$ cat config.mk
export PLATFORM = ihp-sg13g2
export DESIGN_NAME = apb_cmd_master
export DESIGN_NICKNAME = d
export VERILOG_FILES = /design/src/rtl/apb_cmd_master.sv
export SDC_FILE = /design/constraint.sdc
export NUM_CORES = 1
export LEC_CHECK = 0
export CAP_MARGIN = 20
export CORE_MARGIN = 30
export CORE_UTILIZATION = 62
export CTS_BUF_LIST = sg13g2_buf_8 sg13g2_buf_16
export CTS_CLUSTER_SIZE = 8
export DETAILED_ROUTE_END_ITERATION = 8
export DONT_BUFFER_PORTS = 1
export PLACE_DENSITY = 0.89
export SKIP_CTS_REPAIR_TIMING = 1
export SYNTH_ARGS = -nofsm -noshare
export SYNTH_HDL_FRONTEND = slang
export SYNTH_SLANG_ARGS = --single-unit
$ cat constraint.sdc
create_clock -name clk -period 2 [get_ports clk]
set_input_delay 0.2 -clock clk [delete_from_list [all_inputs] [get_ports clk]]
set_output_delay 0.2 -clock clk [all_outputs]
set_load 0.01 [all_outputs]
$ cat src/rtl/apb_cmd_master.sv
// APB3 requester: converts a valid/ready command stream into single APB transfers
// and reports read data, slave error and timeout on a valid/ready response channel.
`timescale 1ns/1ps
module apb_cmd_master #(
  parameter int ADDR_W  = 32,
  parameter int DATA_W  = 32,
  parameter int TIMEOUT = 256
) (
  input  logic              clk,
  input  logic              rst,
  input  logic              cmd_valid,
  output logic              cmd_ready,
  input  logic              cmd_write,
  input  logic [ADDR_W-1:0] cmd_addr,
  input  logic [DATA_W-1:0] cmd_wdata,
  output logic              rsp_valid,
  input  logic              rsp_ready,
  output logic [DATA_W-1:0] rsp_rdata,
  output logic              rsp_err,
  output logic              rsp_timeout,
  output logic [ADDR_W-1:0] APB_M_0_paddr,
  output logic              APB_M_0_psel,
  output logic              APB_M_0_penable,
  output logic              APB_M_0_pwrite,
  output logic [DATA_W-1:0] APB_M_0_pwdata,
  input  logic [DATA_W-1:0] APB_M_0_prdata,
  input  logic              APB_M_0_pready,
  input  logic              APB_M_0_pslverr
);

  localparam int CNT_W = $clog2(TIMEOUT);
  localparam logic [CNT_W-1:0] CNT_LAST = CNT_W'(TIMEOUT - 1);

  typedef enum logic [1:0] {
    ST_IDLE   = 2'd0,
    ST_SETUP  = 2'd1,
    ST_ACCESS = 2'd2,
    ST_RESP   = 2'd3
  } state_t;

  state_t            r_state, w_state_nxt;
  logic [CNT_W-1:0]  r_cnt, w_cnt_nxt;
  logic [ADDR_W-1:0] r_paddr, w_paddr_nxt;
  logic [DATA_W-1:0] r_pwdata, w_pwdata_nxt;
  logic              r_pwrite, w_pwrite_nxt;
  logic              r_psel, w_psel_nxt;
  logic              r_penable, w_penable_nxt;
  logic              r_rsp_valid, w_rsp_valid_nxt;
  logic [DATA_W-1:0] r_rsp_rdata, w_rsp_rdata_nxt;
  logic              r_rsp_err, w_rsp_err_nxt;
  logic              r_rsp_timeout, w_rsp_timeout_nxt;

  // Decoded from state only, so a held cmd_valid never loops back into cmd_ready.
  assign cmd_ready = (r_state == ST_IDLE) && !rst;

  // Next-state and next-output logic; APB strobes are computed for the state being entered.
  always_comb begin
    w_state_nxt       = r_state;
    w_cnt_nxt         = r_cnt;
    w_paddr_nxt       = r_paddr;
    w_pwdata_nxt      = r_pwdata;
    w_pwrite_nxt      = r_pwrite;
    w_psel_nxt        = r_psel;
    w_penable_nxt     = r_penable;
    w_rsp_valid_nxt   = r_rsp_valid;
    w_rsp_rdata_nxt   = r_rsp_rdata;
    w_rsp_err_nxt     = r_rsp_err;
    w_rsp_timeout_nxt = r_rsp_timeout;
    case (r_state)
      ST_IDLE: begin
        if (cmd_valid) begin
          w_paddr_nxt   = cmd_addr;
          w_pwdata_nxt  = cmd_wdata;
          w_pwrite_nxt  = cmd_write;
          w_psel_nxt    = 1'b1;
          w_penable_nxt = 1'b0;
          w_state_nxt   = ST_SETUP;
        end else begin
          w_psel_nxt    = 1'b0;
          w_penable_nxt = 1'b0;
        end
      end
      ST_SETUP: begin
        w_psel_nxt    = 1'b1;
        w_penable_nxt = 1'b1;
        w_cnt_nxt     = {CNT_W{1'b0}};
        w_state_nxt   = ST_ACCESS;
      end
      ST_ACCESS: begin
        // pready takes priority over an expiring timeout in the same cycle.
        if (APB_M_0_pready) begin
          w_rsp_rdata_nxt   = r_pwrite ? {DATA_W{1'b0}} : APB_M_0_prdata;
          w_rsp_err_nxt     = APB_M_0_pslverr;
          w_rsp_timeout_nxt = 1'b0;
          w_rsp_valid_nxt   = 1'b1;
          w_psel_nxt        = 1'b0;
          w_penable_nxt     = 1'b0;
          w_state_nxt       = ST_RESP;
        end else if (r_cnt == CNT_LAST) begin
          w_rsp_rdata_nxt   = {DATA_W{1'b0}};
          w_rsp_err_nxt     = 1'b1;
          w_rsp_timeout_nxt = 1'b1;
          w_rsp_valid_nxt   = 1'b1;
          w_psel_nxt        = 1'b0;
          w_penable_nxt     = 1'b0;
          w_state_nxt       = ST_RESP;
        end else begin
          w_cnt_nxt = r_cnt + {{(CNT_W-1){1'b0}}, 1'b1};
        end
      end
      ST_RESP: begin
        if (rsp_ready) begin
          w_rsp_valid_nxt = 1'b0;
          w_state_nxt     = ST_IDLE;
        end else begin
          w_rsp_valid_nxt = 1'b1;
        end
      end
      default: begin
        w_state_nxt     = ST_IDLE;
        w_psel_nxt      = 1'b0;
        w_penable_nxt   = 1'b0;
        w_rsp_valid_nxt = 1'b0;
      end
    endcase
  end

  // State and output registers with synchronous reset that abandons any transfer in flight.
  always_ff @(posedge clk) begin
    if (rst) begin
      r_state       <= ST_IDLE;
      r_cnt         <= {CNT_W{1'b0}};
      r_paddr       <= {ADDR_W{1'b0}};
      r_pwdata      <= {DATA_W{1'b0}};
      r_pwrite      <= 1'b0;
      r_psel        <= 1'b0;
      r_penable     <= 1'b0;
      r_rsp_valid   <= 1'b0;
      r_rsp_rdata   <= {DATA_W{1'b0}};
      r_rsp_err     <= 1'b0;
      r_rsp_timeout <= 1'b0;
    end else begin
      r_state       <= w_state_nxt;
      r_cnt         <= w_cnt_nxt;
      r_paddr       <= w_paddr_nxt;
      r_pwdata      <= w_pwdata_nxt;
      r_pwrite      <= w_pwrite_nxt;
      r_psel        <= w_psel_nxt;
      r_penable     <= w_penable_nxt;
      r_rsp_valid   <= w_rsp_valid_nxt;
      r_rsp_rdata   <= w_rsp_rdata_nxt;
      r_rsp_err     <= w_rsp_err_nxt;
      r_rsp_timeout <= w_rsp_timeout_nxt;
    end
  end

  assign APB_M_0_paddr   = r_paddr;
  assign APB_M_0_pwdata  = r_pwdata;
  assign APB_M_0_pwrite  = r_pwrite;
  assign APB_M_0_psel    = r_psel;
  assign APB_M_0_penable = r_penable;
  assign rsp_valid       = r_rsp_valid;
  assign rsp_rdata       = r_rsp_rdata;
  assign rsp_err         = r_rsp_err;
  assign rsp_timeout     = r_rsp_timeout;

endmodule

# Word-level counts from Yosys, hierarchy flattened

Cells that the tools add are included.

Bits in registers: 112
Bits in latches: 0
Bits in writable memories: 0
Memory bits (read-only): 0
Bits of input ports: 103
Output and inout bits: 103
Memories kept: 0

$add $sub $neg: 1
Multipliers: 0
Divide/modulo/power cells: 0
Magnitude comparators: 0
Eq/ne operators: 9
Shift operators: 0
Multiplexer cells: 22
Bitwise operators: 0
Reduce and logical (&&, ||, !) cells: 13

Operator list:

| cell                                                                  | number |
|---|---|
| 32-bit two-way mux                                                    | 3 |
| 8-bit two-way mux                                                     | 2 |
| 8-bit case mux with 2 select lines                                    | 1 |
| 8-bit by 1-bit adder with 8-bit output, second input constant         | 1 |
| 8-bit equality test, second input constant                            | 1 |
| 1-bit two-way mux                                                     | 8 |
| 2-bit two-way mux                                                     | 4 |
| 2-bit inequality test, second input constant                          | 4 |
| 2-bit case mux with 4 select lines                                    | 1 |
| 2-bit AND reduction                                                   | 4 |
| 1-bit case mux with 3 select lines                                    | 2 |
| 3-bit AND reduction                                                   | 2 |
| 2-bit nonzero test                                                    | 3 |
| 2-bit equality test, second input constant                            | 2 |
| 3-bit inequality test, second input constant                          | 1 |
| 3-bit nonzero test                                                    | 1 |
| 2-bit by 1-bit equality test with 1-bit output, second input constant | 1 |
| 2-bit logical NOT                                                     | 1 |
| 1-bit case mux with 2 select lines                                    | 1 |
| 1-bit logical AND                                                     | 1 |
| 1-bit logical NOT                                                     | 1 |

# Depth between registers and ports, before layout

Gate-level depths: netlist (run 1).

Word-level depth: 4
Mapped depth: 7
Depth with buffers taken out: 4

# Least setup slack after synthesis (run 1)

Ideal clock, no wire load.

Path kind: reg-to-reg
Start point: register r_cnt[0]
End point: register r_rsp_rdata[10], in the netlist rsp_rdata[10]
Data arrival time: 0.923 ns
Data required time: 1.881 ns
Setup slack: 0.958 ns
Cell stages (with the launch flop): 6
Path buffers: 1
Clock period less this slack: 1.042 ns
Cells stage by stage: dfrbpq_1 nand4_1 o21ai_1 a21oi_2 buf_4 a21o_1

Word-level cells in the longest chain between the ends: 3

RTL lines:

| item                          | RTL line | text |
|---|---|---|
| start, declared               | 42       | `logic [CNT_W-1:0] r_cnt, w_cnt_nxt;` |
| start signal, assigned        | 132      | `r_cnt <= {CNT_W{1'b0}};` |
| start signal, assigned        | 144      | `r_cnt <= w_cnt_nxt;` |
| 8-bit equality test           | 99       | `end else if (r_cnt == CNT_LAST) begin` |
| 2-bit nonzero test (no line)  | --       |  |
| 2-bit AND reduction (no line) | --       |  |
| end signal, assigned          | 139      | `r_rsp_rdata <= {DATA_W{1'b0}};` |
| end signal, assigned          | 151      | `r_rsp_rdata <= w_rsp_rdata_nxt;` |
| end, declared                 | 49       | `logic [DATA_W-1:0] r_rsp_rdata, w_rsp_rdata_nxt;` |

Every way passes these cells.
A chain may end at the register's enable or synchronous reset.

# Final worst setup path (run 1)

Start point: register r_cnt[0]
End point: register r_rsp_rdata[4], in the netlist rsp_rdata[4]

Same word-level chain as after synthesis.

==> metrics.md, run 1 <==
| Metric | Value |
|---|---|
| P&R area growth vs syn | `18.0%` |
| Worst-path maximum fanout | `8` |
| Min-delay src | `rst` |
| Routed wire length | `20500 um` |
| Ratio of cells with drive above 1 in the final layout | `3.24%` |
| WS Path Type | `reg -> reg` |
| First-pass GRT wire length | `28700 um` |
| Vias per Instance | `5.91` |
| Final WS setup | `0.510 ns` |
| Wire per inst | `33.2 um` |
| Peak Freq | `671 MHz` |
| Final setup fails | `0` |
| Setup_tns | `0 ns` |
| CP Data Arrival Time | `1.67 ns` |
| Critical Path RT | `2.18 ns` |
| LEAKAGE | `282 nW` |
| Clock-pin slew on the worst setup and hold paths | `0.03 ns` |
| Logic pwr share | `4.4%` |
| P_sw | `0.845 mW` |
| Hold crit path type | `in -> reg` |
| Antenna Nets Post-Route | `0` |
| # Max-Cap Violations | `0` |
| Clock sinks | `112` |
| Total track usage | `8.38%` |
| Synth cell types | `28` |
| Max Slew Vio Count | `0` |
| CP startpoint kind | `flip-flop` |
| Vias | `3653` |
| Remaining Overflow, GRT | `0` |
| Slew @ Worst Pin | `0.342 ns` |
| Initial core utilization | `63.2%` |
| Mapped Area | `0.00878 mm^2` |
| Sw Share | `15.9%` |
| Hpwl dp | `16900 um` |
| Failing checks | `negative hold slack, max-fanout violations` |
| Main synth FF type | `dfrbpq_1` |
| Dominant cell type by area after synthesis | `dfrbpq_1` |
| Yosys top cell area share | `62.5%` |
| Flop pwr share | `61.8%` |
| Synth area leaders | `dfrbpq_1 (63%), nand2_1 (11%), a21oi_1 (7.8%), a21o_1 (4.6%), and2_1 (3.8%)` |
| Clock Path Buffers | `2` |
| Placer congestion estimate | `0.596` |
| Placed insts | `595` |
| Die height | `179 um` |
| Seq cells post-synth | `112` |
| RSZ-0062 raised after global routing | `no` |
| Design area | `0.0104 mm^2` |
| Row cnt | `31` |
| Worst r2r src | `r_cnt[0]` |
| Final Non-Filler Cells | `618` |
| Tcrit/Tclk final | `74.5%` |
| Int Power | `4.46 mW` |
| Clock root buffer | `buf_8` |
| Chip Width | `179 um` |
| Post-Route Utilization | `74.5%` |
| Dpl cell area | `0.00951 mm^2` |
| Largest net degree at the start of global routing | `80` |
| Die area | `0.0320 mm^2` |
| Total CTS buffers | `17` |
| Maximum vdd ir drop | `6560 uV` |
| Fin Clk Skew | `0.00419 ns` |
| DRC viols | `0` |
| Seq/Total Area, Yosys | `62.5%` |
| Antenna violations before repair | `0` |
| Clk Latency, worst-skew pair | `0.29 ns` |
| Critical path origin | `r_cnt[0]` |
| Pre-CTS setup slack | `0.557 ns` |
| Pins over their fanout limit | `1` |
| CTS tree | `done` |
| Antenna cells | `0` |
| Port bufs | `0` |
| Hold Vio Cnt, Final | `66` |
| Placeable Area | `0.0139 mm^2` |
| Hold_ws | `-0.0227 ns` |
| Slew headroom | `86.3%` |
| DR pass1 iterations | `4` |
| DR iter-0 viols | `240` |
| Boundary pin count | `206` |
| Status | `finished, violations left` |
| Avg Inst Size Synth | `18.1 um^2` |
| Vias in the first global route | `3540` |
| H-tree Lvls | `4` |
| Tap Cells | `0` |
| YS warnings | `1` |
| Power density over the cells | `512 mW/mm^2` |
| Final Critical Period | `1.49 ns` |
| Layout Nets | `723` |
| Clk network pwr share | `33.8%` |
| CP endpoint kind | `flip-flop` |
| Cell count after synthesis | `486` |
[cell usage after synthesis, drive strengths merged, types with 2 or more instances]
cell type	instances
nand2b	2
nor3	6
and3	4
nor4	2
nand3	5
and2	37
a21oi	76
nor2b	2
nand2	138
nand4	3
nor2	8
or4	2
buf	32
a21o	32
dfrbpq	112
o21ai	10
inv	8
[metal layers]
layer,global-route usage (%),routed length (um),up-vias
Metal1,-,-,1859
Metal2,22.9,11800,1712
Metal3,11.7,8220,82
Metal4,0.211,513,0
Metal5,0,0,-
[sequential cells by signal (all words and copies together), names as in the netlist]
register and cells:
APB_M_0_paddr 32, APB_M_0_pwdata 32, rsp_rdata 32, r_cnt 8, r_state 2, APB_M_0_penable 1
APB_M_0_psel 1, APB_M_0_pwrite 1, rsp_err 1, rsp_timeout 1, rsp_valid 1
[cell type report]
class / count / area, um^2
Inverter: 8 / 43.5
Multi-Input combinational cell: 333 / 2940
Sequential cell: 112 / 5490
Timing Repair Buffer: 36 / 318
Clock buffer: 17 / 749
Tie cell: 112 / 813
Fill cell: 582 / 3540
[cell usage in the layout (no fill, tap or decap), drive strengths merged]
cell,instances
nand2b,2
and2,37
inv,8
nor2b,2
o21ai,10
nor2,8
nand3,5
a221oi,1
a22oi,1
nand2,138
tiehi,112
dlygate4sd3,6
dfrbpq,112
nor3,6
nand3b,1
or2,1
a21oi,76
nor4,2
a21o,32
and4,1
buf,47
and3,4
mux2,1
or4,2
nand4,3
[metrics by stage]
stage	total power [mW]	hold WS [ns]
2_1_floorplan	3.46	0.285
5_1_grt	5.43	0.0000818
4_1_cts	5.32	-0.0110
6_report	5.31	-0.0227
3_5_place_dp	3.53	0.309
3_3_place_gp	3.51	0.306
[power groups by stage]
stage / sequential (mW) / combinational (mW) / clock [mW]
floorplan: 3.27 / 0.188 / 0
global placement: 3.31 / 0.205 / 0
detailed placement: 3.31 / 0.217 / 0
CTS: 3.28 / 0.218 / 1.82
global route: 3.29 / 0.264 / 1.88
finish: 3.28 / 0.234 / 1.79
[kinds of logic (layout without fill, tap and decap cells)]
family,Yosys count,count (layout),share of synthesized area (%)
multiplexers,1,1,0.207
buffers and inverters,40,61,3.85
flip-flops,112,112,62.5
other,1,112,0.0827
AND/OR/NAND/NOR,212,212,19.5
AO/OA/AOI/OAI,120,120,13.9
[final timing paths]
kind                            slack (ns)  cells past startpoint           end
worst max-delay path                  0.51                      6  rsp_rdata[4]
worst min-delay path                 -0.02                      1      r_cnt[3]
worst max register to register        0.51                      6  rsp_rdata[4]
worst min register to register        0.33                      2      r_cnt[7]
[worst max-delay path, stage by stage (launching register included)]
cell      delay, ns
dfrbpq_1       0.24
nand4_1        0.17
o21ai_1        0.29
a21oi_2        0.19
buf_1          0.16
buf_1          0.17
a21o_1         0.15
Power figures use the tool's default switching activity.
==> inputs of run 2 (changes only) <==
Settings changed: CORE_UTILIZATION 62 to 55, PLACE_DENSITY 0.89 to 0.83.
Clock period 2 ns to 1.2 ns, I/O delays scaled along.
==> run 2 against run 1 <==
Net effect:
- highest routed layer unchanged
- first-iteration DRC count is 84% higher
- cell count is 18% higher
- sequential power is 67% higher
- critical path type unchanged
- worst hold slack better by 0.045 ns
- combinational power grew to 3.0 times the previous value
- the flow finishes with violations (max-fanout violations)
- via count is 20% higher
- wire length is 22% higher
- global-route usage is 0.39 points lower
- clock skew is 0.00086 ns higher
==> metrics.md, run 2 (synthesis gave the netlist of run 1 again) <==
| Metric | Value |
|---|---|
| Initial core utilization | `55.9% (-7.2 points)` |
| Ratio of cells with drive above 1 in the final layout | `5.74% (+2.5 points)` |
| Peak Freq | `837 MHz (+25%)` |
| Critical-path top delay cell | `dfrbpq_1` |
| CTS tree | `done` |
| Placer congestion estimate | `0.596 (about the same)` |
| # Max-Cap Violations | `0 (unchanged)` |
| Antenna Nets Post-Route | `0 (unchanged)` |
| Slew headroom | `77.4% (-9.0 points)` |
| Status | `finished, violations left` |
| Hpwl dp | `17400 um (+3.1%)` |
| Most frequent CP cell | `buf_1` |
| Die height | `186 um (+4.1%)` |
| Max Slew Vio Count | `0 (unchanged)` |
| Final setup fails | `0 (unchanged)` |
| Worst-path maximum fanout | `8 (unchanged)` |
| LEAKAGE | `335 nW (+19%)` |
| Hold_ws | `0.0222 ns (+0.0449 ns)` |
| Fin Clk Skew | `0.00506 ns (+0.000864 ns)` |
| Flop pwr share | `59.7% (-2.1 points)` |
| Buf/Inv on CP | `2 (unchanged)` |
| Logic pwr share | `7.6% (+3.2 points)` |
| Hold Vio Cnt, Final | `0 (-100%)` |
| P_sw | `1.51 mW (+79%)` |
| Cell family with most CP delay | `simple AND/OR/NAND/NOR gates` |
| Placeable Area | `0.0157 mm^2 (+13%)` |
| Layout Nets | `837 (+16%)` |
| Clk network pwr share | `32.7% (-1.1 points)` |
| Hold crit path type | `in -> reg` |
| Total track usage | `8.00% (-0.39 points)` |
| DR pass1 iterations | `4 (unchanged)` |
| Vias | `4387 (+20%)` |
| DR iter-0 viols | `441 (+84%)` |
| Antenna violations before repair | `0 (unchanged)` |
| Critical path, cell by cell | `nor2_2 > and2_2 > buf_1 > buf_1 > nand2_1 > a21oi_1` |
| Tap Cells | `0 (unchanged)` |
| Clock Path Buffers | `2 (unchanged)` |
| First-pass GRT wire length | `29600 um (+3.3%)` |
| Slew @ Worst Pin | `0.567 ns (+0.225 ns)` |
| Final Critical Period | `1.20 ns (-0.295 ns)` |
| Largest net degree at the start of global routing | `80 (unchanged)` |
| H-tree Lvls | `4 (unchanged)` |
| Antenna cells | `0 (unchanged)` |
| Boundary pin count | `206 (unchanged)` |
| CP endpoint kind | `flip-flop` |
| Critical Path RT | `1.34 ns (-0.84 ns)` |
| Failing checks | `max-fanout violations` |
| Total CTS buffers | `17 (unchanged)` |
| Power density over the cells | `752 mW/mm^2 (+47%)` |
| P&R area growth vs syn | `38.8%` |
| Final Non-Filler Cells | `732 (+18%)` |
| Clock sinks | `112 (unchanged)` |
| Vias per Instance | `5.99 (+1.4%)` |
| DRC viols | `0 (unchanged)` |
| Clock-pin slew on the worst setup and hold paths | `0.03 ns (about the same)` |
| Clock root buffer | `buf_8` |
| Wire per inst | `34.3 um (+3.3%)` |
| Int Power | `7.65 mW (+71%)` |
| Placed insts | `607 (+2.0%)` |
| Routed wire length | `25100 um (+22%)` |
| Row cnt | `33 (+6.5%)` |
| Most frequent cells in the layout | `nand2_1 (138), tiehi (112), dfrbpq_1 (107)` |
| Clk Latency, worst-skew pair | `0.29 ns (about the same)` |
| Die area | `0.0347 mm^2 (+8.4%)` |
| Port bufs | `0 (unchanged)` |
| Sw Share | `16.5% (+0.60 points)` |
| CP peak stage delay | `0.25 ns (-0.04 ns)` |
| Chip Width | `186 um (+4.1%)` |
| CP Data Arrival Time | `1.34 ns (-0.33 ns)` |
| Tcrit/Tclk final | `99.6% (+25 points)` |
| WS Path Type | `reg -> reg` |
| Fillers | `539 (-7.4%)` |
| Vias in the first global route | `3619 (+2.2%)` |
| Maximum vdd ir drop | `19100 uV (+190%)` |
| Most common cell after layout, fill and taps aside | `nand2_1` |
| CP startpoint kind | `flip-flop` |
| Pins over their fanout limit | `5 (+4)` |
| Remaining Overflow, GRT | `0 (unchanged)` |
-- run 2: changes by cell type in the layout (fill, tap and decap cells not counted), sizes merged --
cell         delta
buf            +17
dlygate4sd3    +97
-- run 2: power groups by stage --
stage               registers (mW)  clock network (mW)  logic (mW)
global placement              5.51                   0       0.380
finish                        5.47                3.00       0.692
detailed placement            5.52                   0       0.401
floorplan                     5.45                   0       0.313
global route                  5.49                3.16       0.752
CTS                           5.47                3.04       0.404
-- run 2: layout make-up --
class                      instances  area, um^2  share of cell area (%)
clock buffer                      17         749                    6.15
tie                              112         813                    6.67
multi-input combinational        333        2950                    24.3
inverter                           8        43.5                   0.358
sequential                       112        5500                    45.1
timing repair buffer             150        2120                    17.4
-- run 2: worst min-delay path: stages --
cell and delay [ns]:
nor2_1 0.02, a21oi_1 0.07, a21oi_1 0.06
-- run 2: metrics by stage --
stage	worst slack, ns	TNS, ns	util [%]	area [um^2]	power [mW]
6_report	0.00497	0	77.6	12200	9.16
5_1_grt	-0.0595	-0.337	77.6	12200	9.40
3_3_place_gp	0.0703	0	61.6	9660	5.89
4_1_cts	-0.0814	-0.515	66.4	10400	8.92
2_1_floorplan	0.158	0	-	9580	5.76
3_5_place_dp	-0.0707	-0.452	61.6	9670	5.92
-- run 2: path summary, 6_finish.rpt --
kind	cells after the start	slack, ns	start	end
max	6	0.005	r_state[1]	APB_M_0_paddr[8]
min	3	0.02	rsp_ready	r_state[0]
max reg2reg	6	0.005	r_state[1]	APB_M_0_paddr[8]
min reg2reg	2	0.31	r_cnt[7]	r_cnt[7]
-- run 2: per-layer routing --
metal   routed length (um)  global-route usage (%)
Metal2               14200                    21.7
Metal3                9410                    11.2
Metal4                1470                   0.220
Metal5                   0                       0
==> inputs of run 3 (changes only) <==
Settings changed: CORE_UTILIZATION 55 to 62.
Clock period 1.2 ns to 1.5 ns, I/O delays scaled along.
==> run 3 against run 2 <==
Net effect:
- the flow finishes with violations (negative hold slack, max-fanout violations)
- critical endpoint is now rsp_rdata[9]
- via count down 5.9%
- clock power is 21% lower
- combinational power down 33%
- final area is 4.8% lower
- worst hold slack worse by 0.084 ns
- clock skew is 0.0012 ns higher
- register-to-register slack improved by 0.10 ns
==> metrics.md, run 3 (synthesis gave the netlist of run 1 again) <==
| Metric | Value |
|---|---|
| Status | `finished, violations left` |
| Failing checks | `negative hold slack, max-fanout violations` |
| Peak Freq | `719 MHz (-14%)` |
| LEAKAGE | `241 nW (-28%)` |
| Hold crit path type | `in -> reg` |
| Maximum vdd ir drop | `19500 uV (+1.9%)` |
| Tap Cells | `0 (unchanged)` |
| Max Slew Vio Count | `0 (unchanged)` |
| DR iter-0 viols | `355 (-20%)` |
| CP endpoint kind | `flip-flop` |
| Cell count of the worst hold path | `1 (-2)` |
| Clock sinks | `112 (unchanged)` |
| Slew headroom | `87.0% (+9.6 points)` |
| Buf/Inv on CP | `3 (+1)` |
| Hold Vio Cnt, Final | `57 (+57)` |
| Crit path depth | `6 (unchanged)` |
| Clock Path Buffers | `2 (unchanged)` |
| RSZ-0062 raised after global routing | `no` |
| Port bufs | `0 (unchanged)` |
| Worst-path maximum fanout | `8 (unchanged)` |
| Placeable Area | `0.0139 mm^2 (-11%)` |
| Most common cell after layout, fill and taps aside | `nand2_1` |
| Placed insts | `600 (-1.2%)` |
| First-pass GRT wire length | `28400 um (-3.9%)` |
| Ratio of cells with drive above 1 in the final layout | `4.18% (-1.6 points)` |
| Vias per Instance | `5.95 (-0.66%)` |
| Slew @ Worst Pin | `0.327 ns (-0.240 ns)` |
| Fillers | `452 (-16%)` |
| Hold_ws | `-0.0618 ns (-0.0840 ns)` |
| Flop pwr share | `60.5% (+0.8 points)` |
| Footprint of the multi-input gates | `0.00294 mm^2 (-0.31%)` |
| Design area | `0.0116 mm^2 (-4.8%)` |
| Vias | `4126 (-5.9%)` |
| CP startpoint kind | `flip-flop` |
| Most used routing layer | `Metal2` |
| Clock-pin slew on the worst setup and hold paths | `0.03 ns (about the same)` |
| Metal2 Track Usage GR | `21.8% (+0.093 points)` |
| Antenna cells | `0 (unchanged)` |
| Min-delay src | `rst` |
| CP peak stage delay | `0.28 ns (+0.03 ns)` |
| Fin Clk Skew | `0.00624 ns (+0.00119 ns)` |
| Power density over the cells | `623 mW/mm^2 (-17%)` |
| Dpl cell area | `0.00960 mm^2 (-0.73%)` |
| Metal4 Use GR | `0% (-0.22 points)` |
| Worst r2r src | `r_state[1]` |
| Clock root buffer | `buf_8` |
| Register area | `0.00549 mm^2 (-0.17%)` |
| Clk network pwr share | `33.0% (+0.3 points)` |
| Row cnt | `31 (-6.1%)` |
| Antenna violations before repair | `0 (unchanged)` |
| DR pass1 iterations | `4 (unchanged)` |
| Routed wire length | `23100 um (-7.9%)` |
| Pins over their fanout limit | `2 (-3)` |
| Setup slack, reg-to-reg | `0.11 ns (+0.10 ns)` |
| Remaining Overflow, GRT | `0 (unchanged)` |
| Antenna Nets Post-Route | `0 (unchanged)` |
| Reg2Reg Depth | `6 (unchanged)` |
| GRT Metal3 Usage | `12.2% (+1.0 points)` |
| Setup_tns | `0 ns (unchanged)` |
| Layout Nets | `798 (-4.7%)` |
| Tcrit/Tclk final | `92.7% (-6.9 points)` |
| Initial core utilization | `63.2% (+7.2 points)` |
| Most frequent cells in the layout | `nand2_1 (138), dfrbpq_1 (112), tiehi (112)` |
| Boundary pin count | `206 (unchanged)` |
| DRC viols | `0 (unchanged)` |
| Final Critical Period | `1.39 ns (+0.195 ns)` |
| H-tree Lvls | `4 (unchanged)` |
| # Max-Cap Violations | `0 (unchanged)` |
| Endpoint, Worst Hold | `r_state[0]` |
| Largest net degree at the start of global routing | `80 (unchanged)` |
| Chip Width | `179 um (-3.9%)` |
| Vias in the first global route | `3656 (+1.0%)` |
| Total track usage | `8.25% (+0.25 points)` |
| CP Data Arrival Time | `1.57 ns (+0.23 ns)` |
| P_sw | `1.16 mW (-23%)` |
| P&R area growth vs syn | `32.1%` |
| Clk Latency, worst-skew pair | `0.29 ns (about the same)` |
| Critical path, cell by cell | `buf_1 > nor2b_1 > a21oi_2 > buf_4 > buf_2 > a21o_1` |
| Logic pwr share | `6.4% (-1.2 points)` |
| Critical Path RT | `1.68 ns (+0.34 ns)` |
| CTS tree | `done` |
| Critical-path top delay cell | `nor2b_1` |
| WS Path Type | `reg -> reg` |
| R2r endpoint | `rsp_rdata[9]` |
| Int Power | `6.06 mW (-21%)` |
| Wire per inst | `33.4 um (-2.7%)` |
| Die area | `0.0320 mm^2 (-7.7%)` |
| Final Non-Filler Cells | `693 (-5.3%)` |
| Sw Share | `16.1% (-0.42 points)` |
| Die height | `179 um (-3.9%)` |
| Placer congestion estimate | `0.575 (-3.5%)` |
| Total CTS buffers | `17 (unchanged)` |
| Final setup fails | `0 (unchanged)` |
| Hpwl dp | `16500 um (-5.1%)` |
| Cell family with most CP delay | `buffers and inverters` |
[run 3: worst max path at each step]
stage               start       endpoint  slack [ns]
2_1_floorplan    r_cnt[0]  rsp_rdata[10]        0.46
3_3_place_gp   r_state[1]   rsp_rdata[2]        0.24
3_5_place_dp   r_state[1]   rsp_rdata[4]        0.16
4_1_cts        r_state[1]   rsp_rdata[4]        0.14
5_1_grt        r_state[1]   rsp_rdata[9]        0.02
6_report       r_state[1]   rsp_rdata[9]        0.11
[run 3: through the flow]
stage	utilization [%]	total power [mW]	hold WS (ns)	setup slack, ns
6_report	83.4	7.22	-0.0618	0.110
4_1_cts	74.5	7.10	-0.0530	0.141
2_1_floorplan	-	4.61	0.256	0.458
3_3_place_gp	69.1	4.70	0.257	0.240
3_5_place_dp	69.1	4.72	0.262	0.157
5_1_grt	83.4	7.40	-0.0101	0.0194
[run 3: power by group through the flow]
stage / Clock (mW) / Combinational [mW] / Sequential, mW
after floorplan: 0 / 0.250 / 4.36
after global placement: 0 / 0.293 / 4.41
after detailed placement: 0 / 0.308 / 4.41
after CTS: 2.41 / 0.311 / 4.38
after global routing: 2.50 / 0.509 / 4.39
final: 2.38 / 0.466 / 4.37
[run 3: final cells by class]
type / count / share of cell area, %
inverter: 8 / 0.376
clock buffer: 17 / 6.47
timing repair buffer: 111 / 13.4
tie: 112 / 7.01
sequential: 112 / 47.3
multi-input combinational: 333 / 25.4
[run 3: routing by layer]
layer	routed length [um]	share of wire (%)	vias up
Metal4	782	3.4	0
Metal1	-	-	2008
Metal2	13000	56	1980
Metal3	9290	40	138
Metal5	0	0	-
[run 3: worst register-to-register path, delay by kind of cell, from the launching register on]
family / cells / stage delay (ns)
AOI/OAI and AO/OA: 2 / 0.33
and+or+nand+nor: 1 / 0.28
DFF: 1 / 0.26
buffers and inverters: 3 / 0.42
